File: src/rtl/rice_csr_counter.sv
// rice_csr_counter: 64-bit cycle and instret counters feeding the U-level
// counter CSR read ports, with M-level half-word writes and per-counter inhibit.
// Optional macro RICE_CSR_COUNTER_SPLIT_CARRY_EN splits each counter into two
// 32-bit halves joined by a registered carry, so the high half trails a
// low-half wrap by one cycle.
module rice_csr_counter #(
  parameter int unsigned RETIRE_WIDTH  = 1,
  parameter logic [63:0] CYCLE_RESET   = 64'h0,
  parameter logic [63:0] INSTRET_RESET = 64'h0
) (
  input  logic                              i_clk,
  input  logic                              i_rst,
  input  logic [$clog2(RETIRE_WIDTH+1)-1:0] i_retire_count,
  input  logic                              i_inhibit_cycle,
  input  logic                              i_inhibit_instret,
  input  logic                              i_write_valid,
  input  logic [1:0]                        i_write_select,
  input  logic [31:0]                       i_write_data,
  output logic [31:0]                       o_cycle,
  output logic [31:0]                       o_cycleh,
  output logic [31:0]                       o_instret,
  output logic [31:0]                       o_instreth
);

  // Index 0 is the cycle counter, index 1 is the instret counter.
  localparam logic [63:0] RESET_VAL [2] = '{CYCLE_RESET, INSTRET_RESET};

  logic [31:0] inc [2];
  logic [63:0] ctr_val [2];

  // Per-counter increment amount after inhibit is applied.
  always_comb begin
    inc[0] = {31'd0, ~i_inhibit_cycle};
    inc[1] = i_inhibit_instret ? 32'd0 : 32'(i_retire_count);
  end

  for (genvar gi = 0; gi < 2; gi++) begin : g_ctr
    logic wr_low;
    logic wr_high;

    // Select 0/1 address the low halves, 2/3 the high halves.
    assign wr_low  = i_write_valid && (i_write_select == 2'(gi));
    assign wr_high = i_write_valid && (i_write_select == 2'(gi + 2));

`ifdef RICE_CSR_COUNTER_SPLIT_CARRY_EN
    logic [31:0] lo_q, lo_d;
    logic [31:0] hi_q, hi_d;
    logic        carry_q, carry_d;
    logic [32:0] lo_sum;

    // Low half adds the increment; a wrap is parked in the carry flop and
    // applied to the high half one edge later regardless of inhibit. Any
    // write kills the newly generated carry; a high write also overrides
    // the carry being applied this edge.
    always_comb begin
      lo_sum  = {1'b0, lo_q} + {1'b0, inc[gi]};
      lo_d    = lo_sum[31:0];
      hi_d    = hi_q + {31'd0, carry_q};
      carry_d = lo_sum[32];
      if (wr_low) begin
        lo_d    = i_write_data;
        carry_d = 1'b0;
      end
      if (wr_high) begin
        hi_d    = i_write_data;
        carry_d = 1'b0;
      end
    end

    // Counter halves and carry stage, asynchronously reset.
    always_ff @(posedge i_clk or posedge i_rst) begin
      if (i_rst) begin
        lo_q    <= RESET_VAL[gi][31:0];
        hi_q    <= RESET_VAL[gi][63:32];
        carry_q <= 1'b0;
      end else begin
        lo_q    <= lo_d;
        hi_q    <= hi_d;
        carry_q <= carry_d;
      end
    end

    assign ctr_val[gi] = {hi_q, lo_q};
`else
    logic [63:0] cnt_q, cnt_d;
    logic [31:0] lo_inc;

    // Full 64-bit increment; a low write freezes the counter except for the
    // new low word, a high write keeps the low increment but drops its carry.
    always_comb begin
      lo_inc = cnt_q[31:0] + inc[gi];
      cnt_d  = cnt_q + {32'd0, inc[gi]};
      if (wr_low) begin
        cnt_d = {cnt_q[63:32], i_write_data};
      end else if (wr_high) begin
        cnt_d = {i_write_data, lo_inc};
      end
    end

    // Counter register, asynchronously reset.
    always_ff @(posedge i_clk or posedge i_rst) begin
      if (i_rst) begin
        cnt_q <= RESET_VAL[gi];
      end else begin
        cnt_q <= cnt_d;
      end
    end

    assign ctr_val[gi] = cnt_q;
`endif
  end

  assign o_cycle    = ctr_val[0][31:0];
  assign o_cycleh   = ctr_val[0][63:32];
  assign o_instret  = ctr_val[1][31:0];
  assign o_instreth = ctr_val[1][63:32];

endmodule
File: config.mk
export PLATFORM = ihp-sg13g2
export DESIGN_NAME = rice_csr_counter
export DESIGN_NICKNAME = d
export VERILOG_FILES = /design/src/rtl/rice_csr_counter.sv
export SDC_FILE = /design/constraint.sdc
export NUM_CORES = 1
export LEC_CHECK = 0
export ABC_AREA = 1
export BUFFER_PORTS_ARGS = -buffer_cell sg13g2_buf_2
export CAP_MARGIN = 15
export CORE_MARGIN = 20
export CORE_UTILIZATION = 40
export CTS_BUF_LIST = sg13g2_buf_16
export DETAILED_ROUTE_END_ITERATION = 8
export GPL_TIMING_DRIVEN = 0
export PLACE_DENSITY = 0.61
export SETUP_SLACK_MARGIN = 0.3
export SYNTH_ARGS = -nofsm -noshare
export SYNTH_HDL_FRONTEND = slang
export SYNTH_SLANG_ARGS = --single-unit
File: constraint.sdc
create_clock -name i_clk -period 8.2 [get_ports i_clk]
set_input_delay 0.82 -clock i_clk [delete_from_list [all_inputs] [get_ports i_clk]]
set_output_delay 0.82 -clock i_clk [all_outputs]
set_load 0.01 [all_outputs]
==> flow_summary_export.csv, run 1 <==
group,metric,value,unit
outcome,status,"finished with violations",
outcome,failed_checks,"max-fanout violations",
critical_path,cp-end-kind,"flop",
timing,rsz0062_at_grt,"false",
timing,post-route-period-util,0.453,
cells_and_area,num_antenna_cells,0,
die,row_count,48,
yosys,synth_area,13700,sq um
cells_and_area,final_util,0.532,
pwr,irDropWorstVdd,2.69,mV
routing,drt_iter0_drc,539,
pwr,p_leak,1100,nW
timing,clock.fmax,269,MHz
placement,pre_cts_slack,4.24,ns
die,ios,168,
routing,totalWireLength,43500,um
routing,first_pass_iters,5,
cells_and_area,drive_gt1_frac,0.198,
routing,ant_nets,0,
critical_path,cpMostUsedCell,"nor3_2",
pwr,power_density,144,nW/um^2
cells_and_area,fill_cells,1954,
critical_path,cpLargestDelayFamily,"simple AND/OR/NAND/NOR gates",
placement,dpl.hpwl,34000,um
critical_path,path_cells,"buf_2 > inv_4 > nand3_1 > nor3_2 > nand4_1 > nor3_2 > nand4_1 > nor3_2 > nand3_1 > nor3_2 > nand4_1 > nor3_2 > nand3_1 > nor3_2 > nand2_2 > nand2_2 > nand3_1 > nand2_2 > nand2_2",
clock_network,clk_pin_slew,0.02,ns
yosys,ys_ff_latch,128,
routing,wl_per_cell,34.5,um
yosys,synth.distinct_cells,32,
critical_path,arrival,3.88,ns
yosys,synth_area_leaders,"dfrbpq_1 46%, o21ai_1 8.8%, nand2_1 7.4%",
yosys,synth_commonest_cells,"139 x inv_1, 139 x nand2_1, 133 x o21ai_1",
clock_network,clk_latency,0.28,ns
die,die_h,225,um
critical_path,crit_type,"in -> reg",
clock_network,cts_tree,"done",
pwr,fin_total_pwr,2.57,mW
yosys,synthCells,990,
clock_network,cts_resized,0,
timing,clock-skew-final,0.00378,ns
global_route,grt_pass1_vias,8023,
timing,drv_fanout,1,
routing,via_count,8023,
cells_and_area,final_net_count,1304,
clock_network,cts_sinks,128,
cells_and_area,top_regs,"g_ctr.cnt_q x128",
die,start_util,0.408,
timing,slew_viol_final,0,
critical_path,cp_max_fo,6,
routing,metal4_length,2140,um
routing,dr_wl_metal3,20700,um
global_route,grt_use_total,0.112,
clock_network,hold_buffers,0,
flow_run,max-cap-violations,0,
critical_path,cpMaxStageDelayCell,"nand4_1",
yosys,yosys_warnings,1,
clock_network,postCtsSetupRepairBufs,0,
die,die-area,50600,sq um
critical_path,cpPeakStageDelay,0.32,ns
placement,io_buffers,166,
timing,fin_setup_tns,0,ns
timing,hold_violations,0,
timing,final-setup-viol-count,0,
timing,setup_slack,4.49,ns
timing,tightest_slew,0.305,ns
clock_network,root_buffer,"buf_16",
routing,remaining_drc_errors,0,
routing,via_per_inst,6.36,
placement,gp_congestion,0.545,
die,core_area,33500,sq um
clock_network,cts_buffers,49,
yosys,synth_fp_nets,1030,
timing,relSlewSlack,0.878,
die,taps,0,
critical_path,crit_required,8.37,ns
global_route,grt_max_degree,17,
die,die_x,225,um
global_route,grt_pass1_wl,62400,um
yosys,seq_area_frac_synth,0.458,
cells_and_area,top_register,"g_ctr.cnt_q",
yosys,avgSynthCellArea,13.8,sq um
yosys,yosys.area.top_type,"dfrbpq_1",
global_route,grt_overflow,0,
cells_and_area,area.growth.synth_to_final,30.3,%
clock_network,clockBufferDepth,3,
global_route,antenna_found_initial,0,
routing,wl_metal2,20600,um
critical_path,start_kind,"input port",
yosys,synth_top_area_frac,0.458,
critical_path,crit_buf_inv,2,
yosys,synth_ff_type,"dfrbpq_1",
timing,min_period,3.71,ns
min_path,hold_path.class,"reg -> reg",
clock_network,htree_levels,5,
cells_and_area,largest_register_ffs,128,
-- metrics by stage --
stage | cells | hold slack, ns | area [sq um]
final | 1262 | 0.331 | 17800
after detailed placement | 1213 | 0.322 | 15600
after CTS | 1262 | 0.323 | 17800
after floorplan | 990 | 0.315 | 13700
after global routing | 1262 | 0.342 | 17800
after global placement | 1156 | 0.307 | 15200
-- worst reg2reg max path: cells and delay by family (launching register included) --
family	cells	stage delay [ns]
flops	1	0.18
simple gates	17	3.00
-- report_power, final --
group | internal (mW) | switching [mW]
clock | 0.864 | 0.291
combinational | 0.144 | 0.203
sequential | 0.990 | 0.0801
-- area by class of cell --
class | instances | area (sq um) | area share
sequential | 128 | 6270 | 0.352
timing repair buffer | 223 | 1920 | 0.108
clock buffer | 49 | 2220 | 0.125
multi-input combinational | 682 | 6300 | 0.353
inverter | 144 | 797 | 0.0447
buffer | 36 | 318 | 0.0178
-- logic make-up after synthesis --
family                    Yosys count  synth area share
DFF                               128             0.458
xor gates and xnor gates           36            0.0382
AOI/OAI and AO/OA                 231             0.159
buffers and inverters             180            0.0814
and+or+nand+nor                   415             0.263
-- layer usage --
layer   vias up  part of all wire  global-route usage
Metal1     3987                 -                   -
Metal2     3745              0.47               0.257
Metal3      285              0.48               0.192
Metal5        -           0.00080                   0
Metal4        6             0.049             0.00630
-- layout by cell type (no fill, tap or decap), drive strengths merged, types with 6 or more instances in the layout --
master / count
a21oi: 55
a22oi: 40
buf: 308
dfrbpq: 128
inv: 144
nand2: 147
nand2b: 19
nand3: 74
nand3b: 19
nand4: 16
nor2: 83
nor2b: 6
nor3: 33
nor4: 11
o21ai: 133
xnor2: 29
xor2: 7
-- path summary, 6_finish.rpt --
| kind | slack (ns) | to | depth (start not counted) | start |
|---|---|---|---|---|
| max | 4.49 | g_ctr[1].cnt_q[63] | 19 | i_inhibit_instret |
| min in group asynchronous | 1.07 | g_ctr[1].cnt_q[9] | 3 | i_rst |
| max reg2reg | 4.90 | g_ctr[1].cnt_q[63] | 17 | g_ctr[1].cnt_q[0] |
| min reg2reg | 0.33 | g_ctr[1].cnt_q[48] | 2 | g_ctr[1].cnt_q[48] |
| min | 0.33 | g_ctr[1].cnt_q[48] | 2 | g_ctr[1].cnt_q[48] |
| max in group asynchronous | 6.30 | g_ctr[0].cnt_q[36] | 6 | i_rst |
Power figures use the tool's default switching activity.
==> run 2, diff against run 1 <==
Settings changed: ABC_AREA 1 to 0, PLACE_DENSITY 0.61 to 0.6.
Clock period 8.2 ns to 3.9 ns, I/O delays scaled along.
==> run 2 against run 1 <==
The flow still finishes with violations (max-fanout violations). First-iteration DRC count up 12%. Sequential cell count unchanged. Setup slack worse by 2.9 ns. Non-clock buffer count up 34. Power up 110%. Highest routed layer is now Metal4.
==> flow_summary_export.csv, run 2 <==
group,metric,value,unit
outcome,status,"finished with violations",
outcome,failed_checks,"max-fanout violations",
yosys,synth_area_leaders,"dfrbpq_1 45%, nor2_1 5.2%, nand2_1 5.0%",
clock_network,clk_latency,0.29,ns
routing,wl_metal2,21500,um
timing,tightest_slew,0.504,ns
global_route,grt_pass1_vias,7891,
global_route,grt_pass1_wl,62700,um
cells_and_area,top_register,"g_ctr.cnt_q",
timing,fin_setup_tns,0,ns
die,core_area,33900,sq um
routing,wl_per_cell,36.2,um
flow_run,max-cap-violations,0,
placement,gp_congestion,0.547,
die,die-area,51700,sq um
clock_network,hold_buffers,0,
cells_and_area,seq_area,6270,sq um
critical_path,start_kind,"flop",
yosys,seq_area_frac_synth,0.447,
clock_network,postCtsSetupRepairBufs,0,
clock_network,clockBufferDepth,3,
clock_network,root_buffer,"buf_16",
clock_network,cts_buffers,49,
cells_and_area,final_common_cell,"buf_2",
yosys,yosys_warnings,1,
clock_network,cts_tree,"done",
yosys,synth.distinct_cells,32,
pwr,pwr-share-comb,0.137,
pwr,p_sw,1.21,mW
die,ios,168,
yosys,synth_area,14000,sq um
critical_path,crit_type,"reg -> reg",
timing,final-setup-viol-count,0,
yosys,yosys.cell_count.top_type,"dfrbpq_1",
pwr,switching_share,0.223,
die,row_count,48,
critical_path,cpPeakStageDelay,0.45,ns
global_route,antenna_found_initial,0,
timing,min_period,2.34,ns
critical_path,cp-end-kind,"flop",
cells_and_area,drive_gt1_frac,0.193,
critical_path,cp_max_fo,8,
critical_path,path_cells,"nand4_1 > nor4_2 > nand3_1 > buf_4 > buf_1 > nor3_2 > a221oi_1 > nor4_2",
timing,relSlewSlack,0.799,
routing,dr_wl_metal3,19800,um
yosys,yosys.area.top_type,"dfrbpq_1",
timing,hold_violations,0,
min_path,hold-path-cell-count,3,
pwr,pwr-share-clk,0.447,
placement,dpl.hpwl,34100,um
placement,io_buffers,165,
routing,drt_iter0_drc,604,
global_route,grt_max_degree,17,
critical_path,rr_worst_depth,8,
critical_path,crit_required,4.05,ns
routing,metal4_length,2070,um
routing,via_count,8009,
cells_and_area,area.growth.synth_to_final,29.4,%
pwr,p_leak,1100,nW
cells_and_area,multi_input_area,6980,sq um
timing,drv_fanout,1,
global_route,grt_use_total,0.110,
timing,clock.fmax,428,MHz
critical_path,arrival,2.48,ns
placement,pre_cts_slack,1.43,ns
cells_and_area,final_area,18200,sq um
timing,rsz0062_at_grt,"false",
cells_and_area,fill_cells,1933,
pwr,irDropWorstVdd,6.71,mV
yosys,avgSynthCellArea,15.1,sq um
yosys,ys_ff_latch,128,
yosys,synth_top_area_frac,0.447,
routing,remaining_drc_errors,0,
die,taps,0,
timing,post-route-period-util,0.599,
cells_and_area,num_antenna_cells,0,
pwr,power_frac_seq,0.416,
clock_network,cts_sinks,128,
routing,ant_nets,0,
pwr,power_density,298,nW/um^2
global_route,grt_overflow,0,
timing,setup_slack,1.56,ns
routing,totalWireLength,43400,um
clock_network,cts_resized,0,
cells_and_area,largest_register_ffs,128,
yosys,synth_ff_type,"dfrbpq_1",
die,start_util,0.414,
yosys,synthCells,927,
critical_path,cpMaxStageDelayCell,"nor4_2",
placement,post_dp_cell_area,15900,sq um
yosys,synth_fp_nets,967,
pwr,fin_total_pwr,5.41,mW
clock_network,clk_pin_slew,0.02,ns
min_path,hold_path.class,"in -> reg",
routing,first_pass_iters,5,
timing,slew_viol_final,0,
cells_and_area,top_regs,"g_ctr.cnt_q x128",
critical_path,cpMostUsedCell,"nor4_2",
timing,clock-skew-final,0.00520,ns
die,die_x,227,um
routing,via_per_inst,6.69,
yosys,synth_commonest_cells,"128 x dfrbpq_1, 100 x nor2_1, 96 x nand2_1",
cells_and_area,final_net_count,1240,
die,die_h,227,um
cells_and_area,final_cell_mix,"166 x buf_2, 128 x dfrbpq_1, 125 x buf_1",
clock_network,htree_levels,5,
pwr,p_int,4.20,mW
==> run 2: per-stage QoR <==
step,cells,util,hold slack [ns]
after floorplan,927,-,0.309
after global placement,1092,0.459,0.306
after detailed placement,1149,0.471,0.322
after CTS,1198,0.536,0.259
after global routing,1198,0.536,0.258
final,1198,0.536,0.284
==> run 2: kinds of logic (layout without fill, tap and decap cells) <==
family / after synthesis / count (layout) / synth area share
buffers and inverters: 117 / 388 / 0.0564
flip-flops: 128 / 128 / 0.447
AO/OA/AOI/OAI: 158 / 158 / 0.118
AND/OR/NAND/NOR: 447 / 447 / 0.297
XOR/XNOR: 67 / 67 / 0.0693
multiplexers: 10 / 10 / 0.0129
==> run 2: path summary, 6_finish.rpt <==
| check | startpoint | to | slack (ns) |
|---|---|---|---|
| setup / recovery | g_ctr[1].cnt_q[4] | g_ctr[1].cnt_q[61] | 1.56 |
| hold / removal | i_write_data[1] | g_ctr[1].cnt_q[1] | 0.28 |
| setup reg to reg | g_ctr[1].cnt_q[4] | g_ctr[1].cnt_q[61] | 1.56 |
| hold reg to reg | g_ctr[1].cnt_q[32] | g_ctr[1].cnt_q[32] | 0.33 |
| max in group asynchronous | i_rst | g_ctr[1].cnt_q[61] | 2.72 |
| min in group asynchronous | i_rst | g_ctr[0].cnt_q[60] | 0.58 |
==> run 2: cell type report <==
| cell class | count | area share |
|---|---|---|
| buffer | 71 | 0.0298 |
| clock buffer | 49 | 0.122 |
| inverter | 46 | 0.0138 |
| multi-input combinational | 682 | 0.384 |
| sequential | 128 | 0.345 |
| timing repair buffer | 222 | 0.105 |
==> run 2: routing by layer <==
| layer | GRT usage | share of wire |
|---|---|---|
| Metal3 | 0.179 | 0.46 |
| Metal2 | 0.269 | 0.50 |
| Metal5 | 0 | 0 |
| Metal4 | 0.00401 | 0.048 |
==> run 2: power groups by stage <==
stage / registers [mW] / logic, mW / clock network, mW
finish: 2.25 / 0.741 / 2.42
CTS: 2.25 / 0.751 / 2.43
global route: 2.28 / 0.817 / 2.49
detailed placement: 2.25 / 0.745 / 0
floorplan: 2.27 / 0.348 / 0
global placement: 2.27 / 0.724 / 0
==> run 2: worst max-delay path, delay by kind of cell (launching register included) <==
family / cells / cell delay [ns]
AND/OR/NAND/NOR: 5 / 1.47
buffers and inverters: 2 / 0.33
flip-flops: 1 / 0.23
AO/OA/AOI/OAI: 1 / 0.17
==> run 3, diff against run 2 <==
Settings changed: PLACE_DENSITY 0.6 to 0.63.
Clock period 3.9 ns to 2 ns, I/O delays scaled along.
==> run 3 against run 2 <==
The run still ends with max-fanout violations unresolved. Final cell count is 5.3% higher. First-iteration DRC count is 9.4% lower. Via count is 4.5% higher. Hold slack worse by 0.20 ns. Design area is 4.2% higher. Wire length is 1.8% higher. Fmax is 41% higher. Die area stayed put. Global-route usage hardly changed. Critical endpoint is now g_ctr[1].cnt_q[54]. Largest cell class unchanged. Largest power group unchanged.
==> flow_summary_export.csv, run 3 (synthesized netlist as in run 2, its figures left out) <==
group,metric,value,unit
global_route,grt_max_degree,17,
die,die_x,227,um
cells_and_area,final_cell_mix,"187 x buf_2, 158 x buf_1, 117 x dfrbpq_1",
placement,gp_congestion,0.542,
cells_and_area,top_regs,"g_ctr.cnt_q x128",
routing,wl_per_cell,35.0,um
routing,via_count,8369,
timing,rsz0062_at_grt,"true",
critical_path,crit_required,2.16,ns
routing,ant_nets,0,
die,start_util,0.414,
timing,relSlewSlack,0.867,
die,ios,168,
pwr,p_leak,1060,nW
outcome,failed_checks,"max-fanout violations",
critical_path,cp-end-kind,"flop",
die,die_h,227,um
placement,io_buffers,165,
timing,post-route-period-util,0.827,
timing,tightest_slew,0.333,ns
clock_network,cts_buffers,49,
routing,remaining_drc_errors,0,
critical_path,start_kind,"flop",
cells_and_area,area.growth.synth_to_final,34.9,%
placement,dpl.hpwl,33900,um
critical_path,crit_buf_inv,4,
pwr,irDropWorstVdd,8.23,mV
cells_and_area,top_register,"g_ctr.cnt_q",
routing,totalWireLength,44200,um
cells_and_area,drive_gt1_frac,0.231,
critical_path,cpMaxStageDelayCell,"nor4_1",
global_route,grt_use_total,0.110,
critical_path,cpLargestDelayFamily,"simple AND/OR/NAND/NOR gates",
timing,slew_viol_final,0,
clock_network,clk_latency,0.29,ns
global_route,grt_overflow,0,
clock_network,htree_levels,5,
global_route,antenna_found_initial,0,
critical_path,cpPeakStageDelay,0.24,ns
timing,clock-skew-final,0.00588,ns
min_path,hold_path.class,"in -> reg",
pwr,fin_total_pwr,10.7,mW
cells_and_area,num_antenna_cells,0,
clock_network,cts_sinks,128,
critical_path,cp_max_fo,5,
clock_network,clockBufferDepth,3,
die,row_count,48,
critical_path,path_cells,"nand4_1 > buf_4 > buf_1 > nor4_1 > nand2_1 > nor3_2 > buf_8 > buf_1 > nand4_1 > nand3b_1",
timing,clock.fmax,604,MHz
global_route,grt_pass1_wl,62700,um
cells_and_area,final_common_cell,"buf_2",
flow_run,max-cap-violations,0,
clock_network,clk_pin_slew,0.02,ns
die,die-area,51700,sq um
die,taps,0,
cells_and_area,largest_register_ffs,128,
routing,drt_iter0_drc,547,
clock_network,cts_tree,"done",
timing,min_period,1.65,ns
clock_network,root_buffer,"buf_16",
pwr,power_density,563,nW/um^2
critical_path,arrival,1.82,ns
timing,fin_setup_tns,0,ns
die,core_area,33900,sq um
cells_and_area,final_net_count,1304,
outcome,status,"finished with violations",
global_route,grt_pass1_vias,7878,
timing,hold_violations,0,
routing,via_per_inst,6.63,
critical_path,crit_type,"reg -> reg",
timing,final-setup-viol-count,0,
timing,drv_fanout,1,
routing,first_pass_iters,5,
run 3: changes by cell type in the layout (fill, tap and decap cells not counted), sizes merged:
cell	previous run	this run
buf	342	406
run 3: final cells by class:
type                       count  area, sq um
inverter                      46          252
clock buffer                  49         2220
multi-input combinational    682         7120
timing repair buffer         286         2480
sequential                   128         6290
buffer                        71          577
fill                        1908        14900
run 3: worst register-to-register path, stage delays in order (launching register included):
cell and delay [ns]:
dfrbpq_1 0.23, nand4_1 0.14, buf_4 0.12, buf_1 0.10, nor4_1 0.24, nand2_1 0.20, nor3_2 0.15, buf_8 0.11
buf_1 0.08, nand4_1 0.11, nand3b_1 0.06
run 3: path summary, 6_finish.rpt:
path / depth (start not counted) / slack, ns / startpoint / endpoint
setup reg to reg: 10 / 0.35 / g_ctr[1].cnt_q[15] / g_ctr[1].cnt_q[54]
setup / recovery: 10 / 0.35 / g_ctr[1].cnt_q[15] / g_ctr[1].cnt_q[54]
min in group asynchronous: 3 / 0.34 / i_rst / g_ctr[1].cnt_q[61]
hold / removal: 3 / 0.09 / i_write_data[1] / g_ctr[1].cnt_q[1]
max in group asynchronous: 6 / 0.87 / i_rst / g_ctr[0].cnt_q[1]
hold reg to reg: 2 / 0.31 / g_ctr[1].cnt_q[63] / g_ctr[1].cnt_q[63]
run 3: per-stage QoR:
step | setup WS, ns | util | cells | hold WS (ns) | instance area, sq um
floorplan | 0.402 | - | 927 | 0.296 | 14000
global placement | -0.146 | 0.459 | 1092 | 0.312 | 15500
detailed placement | -0.250 | 0.471 | 1149 | 0.311 | 16000
CTS | 0.290 | 0.546 | 1221 | 0.0681 | 18500
global route | 0.268 | 0.559 | 1262 | 0.0731 | 18900
finish | 0.345 | 0.559 | 1262 | 0.0874 | 18900
run 3: repair_timing:
action                                  CTS  global route
hold buffers                              0             0
endpoints found under the setup margin   47            51
pin swaps                                15            26
resized for setup                        13            33
setup buffers                            23            41
run 3: per-layer routing:
layer   vias to the layer above  wire length, um  GRT usage  part of all wire
Metal5                        -              106          0            0.0024
Metal1                     4074                -          -                 -
Metal4                       14             2400    0.00342             0.054
Metal2                     3914            21800      0.271              0.49
Metal3                      367            19900      0.177              0.45
run 3: report_power, final:
group	internal, mW	switching [mW]	total [mW]
combinational	0.686	0.830	1.52
sequential	4.03	0.374	4.40
clock	3.54	1.20	4.74
